**src/rtl/prog_loader_pkg.sv**
```systemverilog
// Shared constants and state encoding for the instruction-store loader.
package prog_loader_pkg;

    localparam int INST_W = 9;
    localparam int ADDR_W = 10;
    localparam int DEPTH  = 1024;

    typedef logic [ADDR_W:0]   cnt_t;
    typedef logic [ADDR_W-1:0] addr_t;
    typedef logic [INST_W-1:0] inst_t;

    localparam cnt_t DEPTH_C = cnt_t'(DEPTH);
    localparam cnt_t ONE_C   = cnt_t'(1);

    typedef enum logic [1:0] {
        IDLE = 2'd0,
        LOAD = 2'd1,
        DONE = 2'd2
    } loader_state_t;

endpackage

```
**src/rtl/prog_loader_if.sv**
```systemverilog
// Stream input and instruction-memory write port seen by the loader.
interface prog_loader_if;
    import prog_loader_pkg::*;

    logic  s_valid;
    inst_t s_data;
    logic  s_ready;
    logic  wr_en;
    addr_t wr_addr;
    inst_t wr_data;

    modport slave (
        input  s_valid, s_data,
        output s_ready, wr_en, wr_addr, wr_data
    );

    modport master (
        output s_valid, s_data,
        input  s_ready, wr_en, wr_addr, wr_data
    );

endinterface

```
**src/rtl/prog_loader.sv**
```systemverilog
// Streams instruction words into memory from address 0 and holds
// the fetch unit at PC 0 until the image is complete.
module prog_loader
    import prog_loader_pkg::*;
(
    input  logic          CLK,
    input  logic          start,
    input  logic          load_req,
    input  cnt_t          load_len,
    input  logic          abort,
    prog_loader_if.slave  bus,
    output logic          core_start,
    output logic          busy,
    output logic          done,
    output logic          err
);

    loader_state_t state_q;
    cnt_t          count_q;
    cnt_t          len_q;
    logic          wr_en_q;
    addr_t         wr_addr_q;
    inst_t         wr_data_q;
    logic          core_start_q;
    logic          done_q;
    logic          err_q;

    logic hs;
    logic last;
    logic bad_len;

    assign bus.s_ready = (state_q == LOAD);
    assign busy        = (state_q != IDLE);
    assign hs          = bus.s_valid & bus.s_ready;
    assign last        = (count_q == len_q - ONE_C);
    assign bad_len     = (load_len == '0) || (load_len > DEPTH_C);

    always_ff @(posedge CLK or posedge start) begin
        if (start) begin
            state_q      <= IDLE;
            count_q      <= '0;
            len_q        <= '0;
            wr_en_q      <= 1'b0;
            wr_addr_q    <= '0;
            wr_data_q    <= '0;
            core_start_q <= 1'b0;
            done_q       <= 1'b0;
            err_q        <= 1'b0;
        end else begin
            wr_en_q <= 1'b0;
            done_q  <= 1'b0;
            err_q   <= 1'b0;
            unique case (state_q)
                IDLE: begin
                    if (load_req) begin
                        if (bad_len) begin
                            err_q <= 1'b1;
                        end else begin
                            len_q        <= load_len;
                            count_q      <= '0;
                            core_start_q <= 1'b1;
                            state_q      <= LOAD;
                        end
                    end
                end
                LOAD: begin
                    // abort wins over a handshake in the same cycle
                    if (abort) begin
                        err_q        <= 1'b1;
                        core_start_q <= 1'b0;
                        state_q      <= IDLE;
                    end else if (hs) begin
                        wr_en_q   <= 1'b1;
                        wr_addr_q <= count_q[ADDR_W-1:0];
                        wr_data_q <= bus.s_data;
                        count_q   <= count_q + ONE_C;
                        if (last) begin
                            done_q  <= 1'b1;
                            state_q <= DONE;
                        end
                    end
                end
                DONE: begin
                    core_start_q <= 1'b0;
                    state_q      <= IDLE;
                end
                default: begin
                    core_start_q <= 1'b0;
                    state_q      <= IDLE;
                end
            endcase
        end
    end

    assign bus.wr_en   = wr_en_q;
    assign bus.wr_addr = wr_addr_q;
    assign bus.wr_data = wr_data_q;
    assign core_start  = core_start_q;
    assign done        = done_q;
    assign err         = err_q;

endmodule

```
**src/flat_wrapper.sv**
```systemverilog
// flat-port wrapper written by rule: the top's interface ports become plain ports
module prog_loader_flat import prog_loader_pkg::*;
  (CLK, start, load_req, load_len, abort, core_start, busy, done, err, bus_s_valid, bus_s_data, bus_s_ready, bus_wr_en, bus_wr_addr, bus_wr_data);
  prog_loader_if bus_i ();
  input  logic CLK;
  input  logic start;
  input  logic load_req;
  input  cnt_t load_len;
  input  logic abort;
  output logic core_start;
  output logic busy;
  output logic done;
  output logic err;
  input wire logic [$bits(bus_i.s_valid)-1:0] bus_s_valid;
  input wire logic [$bits(bus_i.s_data)-1:0] bus_s_data;
  output wire logic [$bits(bus_i.s_ready)-1:0] bus_s_ready;
  output wire logic [$bits(bus_i.wr_en)-1:0] bus_wr_en;
  output wire logic [$bits(bus_i.wr_addr)-1:0] bus_wr_addr;
  output wire logic [$bits(bus_i.wr_data)-1:0] bus_wr_data;
  assign bus_i.s_valid = bus_s_valid;
  assign bus_i.s_data = bus_s_data;
  assign bus_s_ready = bus_i.s_ready;
  assign bus_wr_en = bus_i.wr_en;
  assign bus_wr_addr = bus_i.wr_addr;
  assign bus_wr_data = bus_i.wr_data;
  prog_loader u_core (.CLK(CLK), .start(start), .load_req(load_req), .load_len(load_len), .abort(abort), .bus(bus_i), .core_start(core_start), .busy(busy), .done(done), .err(err));
endmodule
```
**config.mk**
```make
export PLATFORM = ihp-sg13g2
export DESIGN_NAME = prog_loader_flat
export DESIGN_NICKNAME = d
export VERILOG_FILES = /design/src/rtl/prog_loader_pkg.sv /design/src/rtl/prog_loader_if.sv /design/src/rtl/prog_loader.sv /design/src/flat_wrapper.sv
export SDC_FILE = /design/constraint.sdc
export NUM_CORES = 1
export LEC_CHECK = 0
export BUFFER_PORTS_ARGS = -buffer_cell sg13g2_buf_1
export CAP_MARGIN = 40
export CORE_MARGIN = 24
export CORE_UTILIZATION = 50
export DETAILED_ROUTE_END_ITERATION = 10
export GPL_TIMING_DRIVEN = 0
export PLACE_DENSITY = 0.8
export SYNTH_ARGS = -nofsm -noshare
export SYNTH_HDL_FRONTEND = slang
export SYNTH_SLANG_ARGS = --single-unit
```
**constraint.sdc**
```tcl
create_clock -name CLK -period 1.31 [get_ports CLK]
set_clock_uncertainty 0.2 [all_clocks]
set_input_delay 0.0655 -clock CLK [delete_from_list [all_inputs] [get_ports CLK]]
set_output_delay 0.0655 -clock CLK [all_outputs]
set_load 0.01 [all_outputs]
```
==> results of run 1 <==
cells in the final DEF, fill, tap and decap left out, types with 5 or more instances in the layout:
master	instances
buf_1	91
dfrbpq_1	38
mux2_1	27
dlygate4sd3_1	24
nor2_1	18
xnor2_1	17
inv_1	14
o21ai_1	14
nand2_1	12
buf_2	10
buf_4	9
dfrbpq_2	9
buf_8	7
nor3_2	6
nor2_2	5
nor4_2	5
a21oi_1	5
where the power goes:
part           total (mW)  internal, mW  switching (mW)
clock               0.621         0.298           0.323
combinational       0.791         0.433           0.358
sequential           2.42          2.28           0.139
through the flow:
stage / util (%) / cell area, um2 / power, mW
floorplan: - / 4360 / 2.83
global placement: 58.5 / 4710 / 3.02
detailed placement: 59.7 / 4810 / 3.06
CTS: 71.1 / 5730 / 3.81
global route: 73.8 / 5950 / 3.99
finish: 73.8 / 5950 / 3.83
cells by family after synthesis:
kind of cell	synth area share [%]
flip-flops	53.3
multiplexers	12.3
buffers and inverters	3.49
AND/OR/NAND/NOR	18.6
AO/OA/AOI/OAI	5.96
XOR/XNOR	6.39
routing by layer:
metal | track usage, % | vias up
Metal5 | 0 | -
Metal4 | 0 | 0
Metal3 | 9.54 | 28
Metal2 | 15.7 | 929
Metal1 | - | 1095
flip-flops by register name, summed over array words and instances, names as in the netlist:
signal	flops
u_core.count_q	11
u_core.len_q	11
u_core.bus.wr_addr	10
u_core.bus.wr_data	9
u_core.state_q	2
u_core.bus.wr_en	1
u_core.core_start	1
u_core.done	1
u_core.err	1
worst max-delay path, delay by kind of cell (launching register included):
kind            cells  cell delay [ns]
buf+inv             1             0.10
flops               1             0.21
mux                 1             0.13
simple gates        4             0.73
compound gates      1             0.05
final timing paths:
| kind | startpoint | end | cells past startpoint |
|---|---|---|---|
| worst max-delay path | u_core.len_q[0] | u_core.done | 7 |
| worst min-delay path | load_req | u_core.len_q[10] | 4 |
| worst max register to register | u_core.len_q[0] | u_core.done | 7 |
| worst min register to register | u_core.state_q[1] | u_core.err | 1 |
| max in group asynchronous | start | u_core.bus.wr_data[3] | 6 |
| min in group asynchronous | start | u_core.count_q[5] | 4 |
area by class of cell:
cell class	instances	area (um2)
buffer	7	129
clock buffer	14	167
multi-input combinational	158	1980
sequential	47	2320
fill	339	2110
inverter	13	70.8
timing repair buffer	123	1280
clock inverter	1	5.44
repair_timing:
item | in CTS | in global routing
setup endpoints to repair | 36 | 35
pin swaps | 21 | 18
cloned | 0 | 0
resized for setup | 32 | 20
hold buffers | 25 | 1
hold endpoints to repair | 24 | 1
setup buffers | 23 | 16
==> run metrics, run 1 <==
amount of wire on Metal3 after detailed routing roughly 3900 um; die extent in x 141 um; total clock buffers created by CTS 9; unique cell type count in the Yosys netlist 33; most frequent cell after synthesis dfrbpq_1; element type at the critical path end flip-flop; Core Area about 8100 um2; final setup slack of the worst path -0.223 ns; mean post-synth cell area 19.2 um2; worst slew margin relative to its limit just under 90%; average wire length per cell after detail routing 24.7 um; share of cells above drive strength 1 around 18%; Antenna Nets Post-Route 0; Final GP Congestion about 0.54; synthesis-to-finish area growth 37.7%; Worst R2R Setup Slack -0.22 ns; detailed-router iteration count before antenna repair 4; inserted tap cell count 0; number of register bits inferred by synthesis between 40 and 50; most frequent cells after synthesis 47 x dfrbpq_1, 27 x mux2_1, 23 x nor2_1; leakage power figure around 180 nW; share of the yosys chip area belonging to registers 53.3%; Top Layer Used Metal4; failing checks hold timing, setup timing; Hold Fails Final Rpt 1; warning count from the yosys run 1; via count of the first global-routing pass about 2100; minimum setup slack after placement -0.467 ns; Total GRT Usage 6.13%; Slew @ Worst Pin approximately 0.31 ns; post-synth top area cell dfrbpq_1; number of max-slew violations in the final report 0; HPWL after detailed placement ~6100 um; clock sinks 47; largest stage delay on the critical path roughly 0.26 ns; Min Clock Period, post-route ~1.5 ns; Syn Std Cell Area 4320 um2; clock-pin slew of the registers on the worst-case setup and hold paths about 0.05 ns; Vias roughly 2100; final WL ~9000 um; post-synthesis instance total ~230; share of the cycle needed by the critical path after routing 117%; Max Root-Sink Buffers 2; number of H-tree levels 3; nets in the synthesized netlist 250; number of primary I/O pins 50; port buffer count between 40 and 50; average vias per placed instance ~5.7; wire length on Metal2 slightly below 5000 um; starting density of the core approximately 54%; antenna diode count 0; Die Y-Extent 141 um; clock tree from TritonCTS done; clock latency on the worst-skew pair about 0.24 ns; Detail Route Metal4 WL about 110 um; total instance count after detailed placement around 290; maximum VDD drop a little over 7 mV; top cells by area in the synthesized netlist dfrbpq_1 53%, mux2_1 11%, xnor2_1 5.7%; net count of the finished layout about 380; power density cells 644 nW/um2; path class of the lowest-slack min-delay path input pin to flip-flop; result of the run finished, violations left; maximum net fanout on the critical path 4; row cnt 23; first-pass GRT wire length roughly 14000 um; Worst Hold Slack -0.0160 ns; Critical Setup Path Class flip-flop to flip-flop; most frequently used flop master after synthesis dfrbpq_1; number of max-fanout violations in the final report 0; drc violations 0; Synth top area share between 50% and 60%; required time of the worst setup path approximately 1.2 ns; die outline area just under 20000 um2; slowest library cell on the worst path or4_2; final global-route overflow total 0; Fmax achieved around 650 MHz; count of max-cap constraint violations 0; sequence of cells on the critical path or4_2 -> buf_2 -> or4_1 -> o21ai_1 -> mux2_1 -> and4_1 -> and2_1; post-route setup TNS -1.72 ns; category of the worst setup path launch point flip-flop; largest net degree at the start of global routing 9; arrival time reported for the critical path endpoint between 1 and 1.5 ns; number of antenna violations at the first check in global routing 0; non-filler instance count after layout 363; root buffer cell buf_4; number of endpoints failing setup at the final stage 19; initial detailed-routing violation count 139; RSZ-0062 raised after global routing true
Power figures use the tool's default switching activity.
==> inputs of run 2 (changes only) <==
--- a/config.mk
+++ b/config.mk
@@ -12,6 +12,7 @@
 export DETAILED_ROUTE_END_ITERATION = 10
 export GPL_TIMING_DRIVEN = 0
 export PLACE_DENSITY = 0.8
+export REMOVE_ABC_BUFFERS = 1
 export SYNTH_ARGS = -nofsm -noshare
 export SYNTH_HDL_FRONTEND = slang
 export SYNTH_SLANG_ARGS = --single-unit
==> run 2 against run 1 <==
The run still ends with hold timing, setup timing unresolved. Cell count is 0.83% lower. Fmax is 2.2% higher. Worst setup slack better by 0.033 ns. Critical endpoint unchanged. First-iteration DRC count is 2.2% lower. Die area stayed put. Design area is 2.1% lower. Hold slack worse by 0.027 ns. Via count is 0.24% higher. Wire length is 1.7% lower.
==> run metrics, run 2 (synthesized netlist as in run 1, its figures left out) <==
clock latency on the worst-skew pair 0.23 ns; average vias per placed instance 5.71; total clock buffers created by CTS 9; sequence of cells on the critical path or4_2 -> buf_1 -> or4_1 -> o21ai_1 -> mux2_1 -> and4_1 -> and2_1; logic gate share of total power roughly a fifth; detailed-router iteration count before antenna repair 4; power density cells 647 nW/um2; maximum VDD drop roughly 6.8 mV; number of primary I/O pins 50; required time of the worst setup path around 1.2 ns; element type at the critical path end flip-flop; Net Switching 0.795 mW; root buffer cell buf_4; Critical Setup Path Class flip-flop to flip-flop; Final GP Congestion approximately 0.53; synthesis-to-finish area growth 34.9%; fraction of the core area covered by cells at the end of the flow 72.3%; HPWL after detailed placement roughly 6100 um; most frequent cells in the layout 93 x buf_1, 38 x dfrbpq_1, 27 x mux2_1; number of filler cells placed in the layout roughly 370; amount of wire on Metal3 after detailed routing between 3000 and 4000 um; inserted tap cell count 0; failing checks hold timing, setup timing; final setup slack of the worst path -0.190 ns; maximum net fanout on the critical path 3; largest net degree at the start of global routing 9; Worst Hold Slack -0.0427 ns; minimum setup slack after placement -0.494 ns; Total GRT Usage under 10%; R2R depth 7; arrival time reported for the critical path endpoint approximately 1.4 ns; worst min-delay path endpoint u_core.len_q[10]; share of the cycle needed by the critical path after routing 115%; Hold Fails Final Rpt 1; path class of the lowest-slack min-delay path input pin to flip-flop; number of endpoints failing setup at the final stage 13; post-route setup TNS -0.997 ns; Hold Path Cell Cnt 4; number of antenna violations at the first check in global routing 0; wire length on Metal2 ~4700 um; port buffer count between 40 and 50; Slew @ Worst Pin between 0.3 and 0.4 ns; leakage power figure around 180 nW; initial detailed-routing violation count roughly 140; Core Area slightly above 8000 um2; clock tree from TritonCTS done; category of the worst setup path launch point flip-flop; die extent in x roughly 140 um; Crit Reg-Reg Startpoint u_core.len_q[0]; largest stage delay on the critical path 0.26 ns; result of the run finished, violations left; Internal Power roughly 3.0 mW; Detail Route Metal4 WL around 370 um; Min Clock Period, post-route around 1.5 ns; final WL roughly 9000 um; row cnt 23; Antenna Nets Post-Route 0; first-pass GRT wire length about 13000 um; Die Y-Extent ~140 um; switching share of power a little over a fifth; via count of the first global-routing pass approximately 2100; Max Root-Sink Buffers 2; antenna diode count 0; clock-pin slew of the registers on the worst-case setup and hold paths 0.05 ns; Worst R2R Setup Slack -0.19 ns; critical path launch point u_core.len_q[0]; worst slew margin relative to its limit 86.2%; number of max-fanout violations in the final report 0; drc violations 0; post-layout total power between 3 and 4 mW; critical hold path startpoint load_req; starting density of the core between 50 and 60%; sequential share of power around 64%; die outline area 19900 um2; Fmax achieved 667 MHz; number of max-slew violations in the final report 0; clock share of power between 10% and 20%; slowest library cell on the worst path or4_2; RSZ-0062 raised after global routing true; final global-route overflow total 0; leading cell type in the layout, fill and taps excluded buf_1; net count of the finished layout 386; share of cells above drive strength 1 between 10% and 20%; number of H-tree levels 3; Vias roughly 2100; count of max-cap constraint violations 0; average wire length per cell after detail routing between 20 and 25 um; clock sinks 47; Critical R2R Capture u_core.done
==> run 2: cell count changes in the layout (fill, tap and decap cells not counted) <==
cell	previous run	this run
nand2b_2	1	0
buf_4	9	12
buf_2	10	5
dlygate4sd2_1	0	1
buf_1	91	93
and3_2	0	2
nand2_1	12	14
buf_8	7	5
nand2b_1	2	3
nand2_2	4	2
and3_1	4	2
buf_16	3	1
==> run 2: per-layer routing <==
metal	global-route usage [%]	share of wire, %
Metal4	0.210	4.2
Metal3	9.13	42
Metal2	16.0	54
Metal5	0	0
==> run 2: per-stage QoR <==
step / instance area (um2) / cells
final: 5820 / 360
after global placement: 4590 / 267
after detailed placement: 4720 / 284
after global routing: 5820 / 360
after CTS: 5580 / 342
after floorplan: 4240 / 218
==> run 2: final cells by class <==
| class | instances | area (um2) | area share [%] |
|---|---|---|---|
| clock buffer | 9 | 131 | 2.24 |
| clock inverter | 1 | 5.44 | 0.0935 |
| inverter | 13 | 70.8 | 1.21 |
| multi-input combinational | 158 | 1970 | 33.7 |
| sequential | 47 | 2320 | 39.8 |
| timing repair buffer | 132 | 1330 | 22.9 |
==> run 2: worst max-delay path by stage <==
| stage | depth (start not counted) | endpoint | slack [ns] |
|---|---|---|---|
| after global placement | 4 | u_core.bus.wr_addr[4] | -0.79 |
| after CTS | 6 | u_core.done | -0.18 |
| after floorplan | 4 | u_core.bus.wr_addr[0] | -0.44 |
| after detailed placement | 8 | u_core.len_q[0] | -0.49 |
| after global routing | 7 | u_core.done | -0.27 |
| final | 7 | u_core.done | -0.19 |
==> run 2: worst max-delay path: cells and delay by family (launching register included) <==
family	cells	cell delay (ns)
AOI/OAI and AO/OA	1	0.05
buffers and inverters	1	0.10
DFF	1	0.19
muxes	1	0.14
and+or+nand+nor	4	0.72
==> run 2: power groups by stage <==
stage	Sequential (mW)	Combinational, mW	Clock, mW
finish	2.41	0.794	0.557
global route	2.44	0.888	0.626
CTS	2.41	0.733	0.570
detailed placement	2.43	0.597	0
global placement	2.43	0.564	0
floorplan	2.43	0.384	0
==> run 2: timing repair <==
action	CTS	global route
endpoints found under the hold margin	25	2
endpoints found under the setup margin	42	45
hold buffers	25	2
pin swaps	17	28
resized for setup	34	22
setup buffers	24	20
==> inputs of run 3 (changes only) <==
--- a/config.mk
+++ b/config.mk
@@ -5,7 +5,7 @@
 export SDC_FILE = /design/constraint.sdc
 export NUM_CORES = 1
 export LEC_CHECK = 0
-export BUFFER_PORTS_ARGS = -buffer_cell sg13g2_buf_1
+export BUFFER_PORTS_ARGS = -buffer_cell sg13g2_buf_2
 export CAP_MARGIN = 40
 export CORE_MARGIN = 24
 export CORE_UTILIZATION = 50
==> run 3 against run 2 <==
The run ends with setup timing unresolved. Critical path depth unchanged. Cell count decreased by 2.5%. Via count decreased by 3.6%. Register-to-register slack about the same. Combinational power increased by 0.6%. Power increased by 0.25%. Sequential power about the same. Utilization decreased by 0.63 points.
==> run metrics, run 3 (synthesized netlist as in run 1, its figures left out) <==
result of the run finished, violations left; failing checks setup timing; element type at the critical path end flip-flop; total instance count after detailed placement around 280; Worst R2R Setup Slack -0.19 ns; total clock buffers created by CTS 9; clock latency on the worst-skew pair 0.23 ns; drc violations 0; slowest library cell on the worst path or4_2; WP buf/inv 1; count of max-cap constraint violations 0; clock-pin slew of the registers on the worst-case setup and hold paths approximately 0.05 ns; clock sinks 47; critical hold path startpoint load_req; final setup slack of the worst path -0.191 ns; Vias between 1500 and 2000; port buffer count a little under 50; power density cells roughly 650 nW/um2; final global-route overflow total 0; clock tree from TritonCTS done; net count of the finished layout ~380; synthesis-to-finish area growth 33.7%; Core Area between 8000 and 9000 um2; most frequent cells in the layout 54 x buf_2, 40 x dfrbpq_1, 39 x buf_1; number of filler cells placed in the layout around 380; final WL 8790 um; average vias per placed instance about 5.6; maximum net fanout on the critical path 3; Total GRT Usage between 6 and 7%; Crit Reg-Reg Startpoint u_core.len_q[1]; row cnt 23; Antenna Nets Post-Route 0; path class of the lowest-slack min-delay path input pin to flip-flop; RSZ-0062 raised after global routing true; required time of the worst setup path about 1.2 ns; share of cells above drive strength 1 between 20% and 30%; number of H-tree levels 3; number of primary I/O pins 50; initial detailed-routing violation count between 100 and 150; arrival time reported for the critical path endpoint around 1.4 ns; leakage power figure approximately 180 nW; largest stage delay on the critical path between 0.2 and 0.3 ns; die outline area ~20000 um2; die extent in x approximately 140 um; number of max-slew violations in the final report 0; category of the worst setup path launch point flip-flop; share of the cycle needed by the critical path after routing 115%; Sequential Area 2320 um2; sequence of cells on the critical path or4_2 -> buf_1 -> or4_1 -> o21ai_1 -> mux2_1 -> and4_1 -> and2_1; R2R depth 7; Metal4 capacity usage during global routing 0%; Fmax achieved about 670 MHz; Max Root-Sink Buffers 2; inserted tap cell count 0; Final GP Congestion 0.528; Die Y-Extent around 140 um; antenna diode count 0; detailed-router iteration count before antenna repair 4; post-layout total power approximately 3.8 mW; worst min-delay path endpoint u_core.count_q[8]; Hold Path Cell Cnt 4; Metal3 Track Usage GR under 10%; Slew @ Worst Pin around 0.37 ns; number of max-fanout violations in the final report 0; largest net degree at the start of global routing 9; starting density of the core approximately 54%; non-filler instance count after layout approximately 350; first-pass GRT wire length 13300 um; Hold Fails Final Rpt 0; root buffer cell buf_4; Critical Setup Path Class flip-flop to flip-flop; Worst path top cell family by delay simple AND/OR/NAND/NOR gates; Metal2 layer usage reported by global route approximately 16%; Critical R2R Capture u_core.done; via count of the first global-routing pass between 2000 and 2500; leading cell type in the layout, fill and taps excluded buf_2; average wire length per cell after detail routing 25.0 um; Min Clock Period, post-route roughly 1.5 ns; combined area of the multi-input logic cells about 2000 um2; post-route setup TNS -1.31 ns; number of antenna violations at the first check in global routing 0; maximum VDD drop 5.92 mV; worst slew margin relative to its limit a little under nine tenths; HPWL after detailed placement 6120 um; most congested layer reported by global routing Metal2; number of endpoints failing setup at the final stage 13
[run 3: changes by cell type in the layout (fill, tap and decap cells not counted), moves of 2 or more]
cell,previous run,this run
buf_1,93,39
dfrbpq_1,38,40
dfrbpq_2,9,7
buf_2,5,54
[run 3: layer usage]
metal / part of all wire (%) / vias to the layer above / wire length (um)
Metal1: - / 1071 / -
Metal2: 56 / 883 / 4880
Metal3: 43 / 29 / 3750
Metal4: 1.8 / 0 / 155
Metal5: 0 / - / 0
[run 3: layout make-up]
cell class              instances  area share [%]
repair buffers                123            22.3
clock inverters                 1          0.0943
inverters                      13            1.23
flip-flops and latches         47            40.1
clock buffers                   9            2.26
multi-input cells             158            34.0
[run 3: where the power goes]
group	internal [mW]	switching (mW)
combinational	0.452	0.347
sequential	2.28	0.139
clock	0.255	0.304
[run 3: worst max-delay path by stage]
stage	startpoint	endpoint	slack, ns	cells after the start
finish	u_core.len_q[1]	u_core.done	-0.19	7
global route	u_core.len_q[4]	u_core.done	-0.27	6
CTS	u_core.len_q[1]	u_core.done	-0.18	6
detailed placement	load_len[0]	u_core.len_q[0]	-0.50	8
global placement	u_core.state_q[0]	u_core.bus.wr_addr[5]	-0.80	4
floorplan	u_core.state_q[0]	u_core.bus.wr_addr[0]	-0.44	4
[run 3: what timing repair did]
item / 4_1_cts / 5_1_grt
hold buffers: 23 / 1
gates resized for setup: 36 / 11
pin swaps: 15 / 17
endpoints found under the setup margin: 44 / 37
hold endpoints to repair: 29 / 1
setup buffers: 20 / 17
[run 3: stage by stage]
step | area, um2 | hold WS [ns] | utilization [%] | setup WS (ns)
after floorplan | 4240 | -0.0389 | - | -0.444
after global placement | 4680 | 0.0395 | 58.1 | -0.804
after detailed placement | 4800 | 0.0419 | 59.6 | -0.503
after CTS | 5620 | 0.0120 | 69.8 | -0.176
after global routing | 5770 | 0.0565 | 71.7 | -0.270
final | 5770 | 0.0445 | 71.7 | -0.191
[run 3: worst reg2reg max path: cells and delay by family (launching register included)]
family,cells,stage delay [ns]
DFF,1,0.20
and+or+nand+nor,4,0.72
AOI/OAI and AO/OA,1,0.04
buffers and inverters,1,0.10
muxes,1,0.13
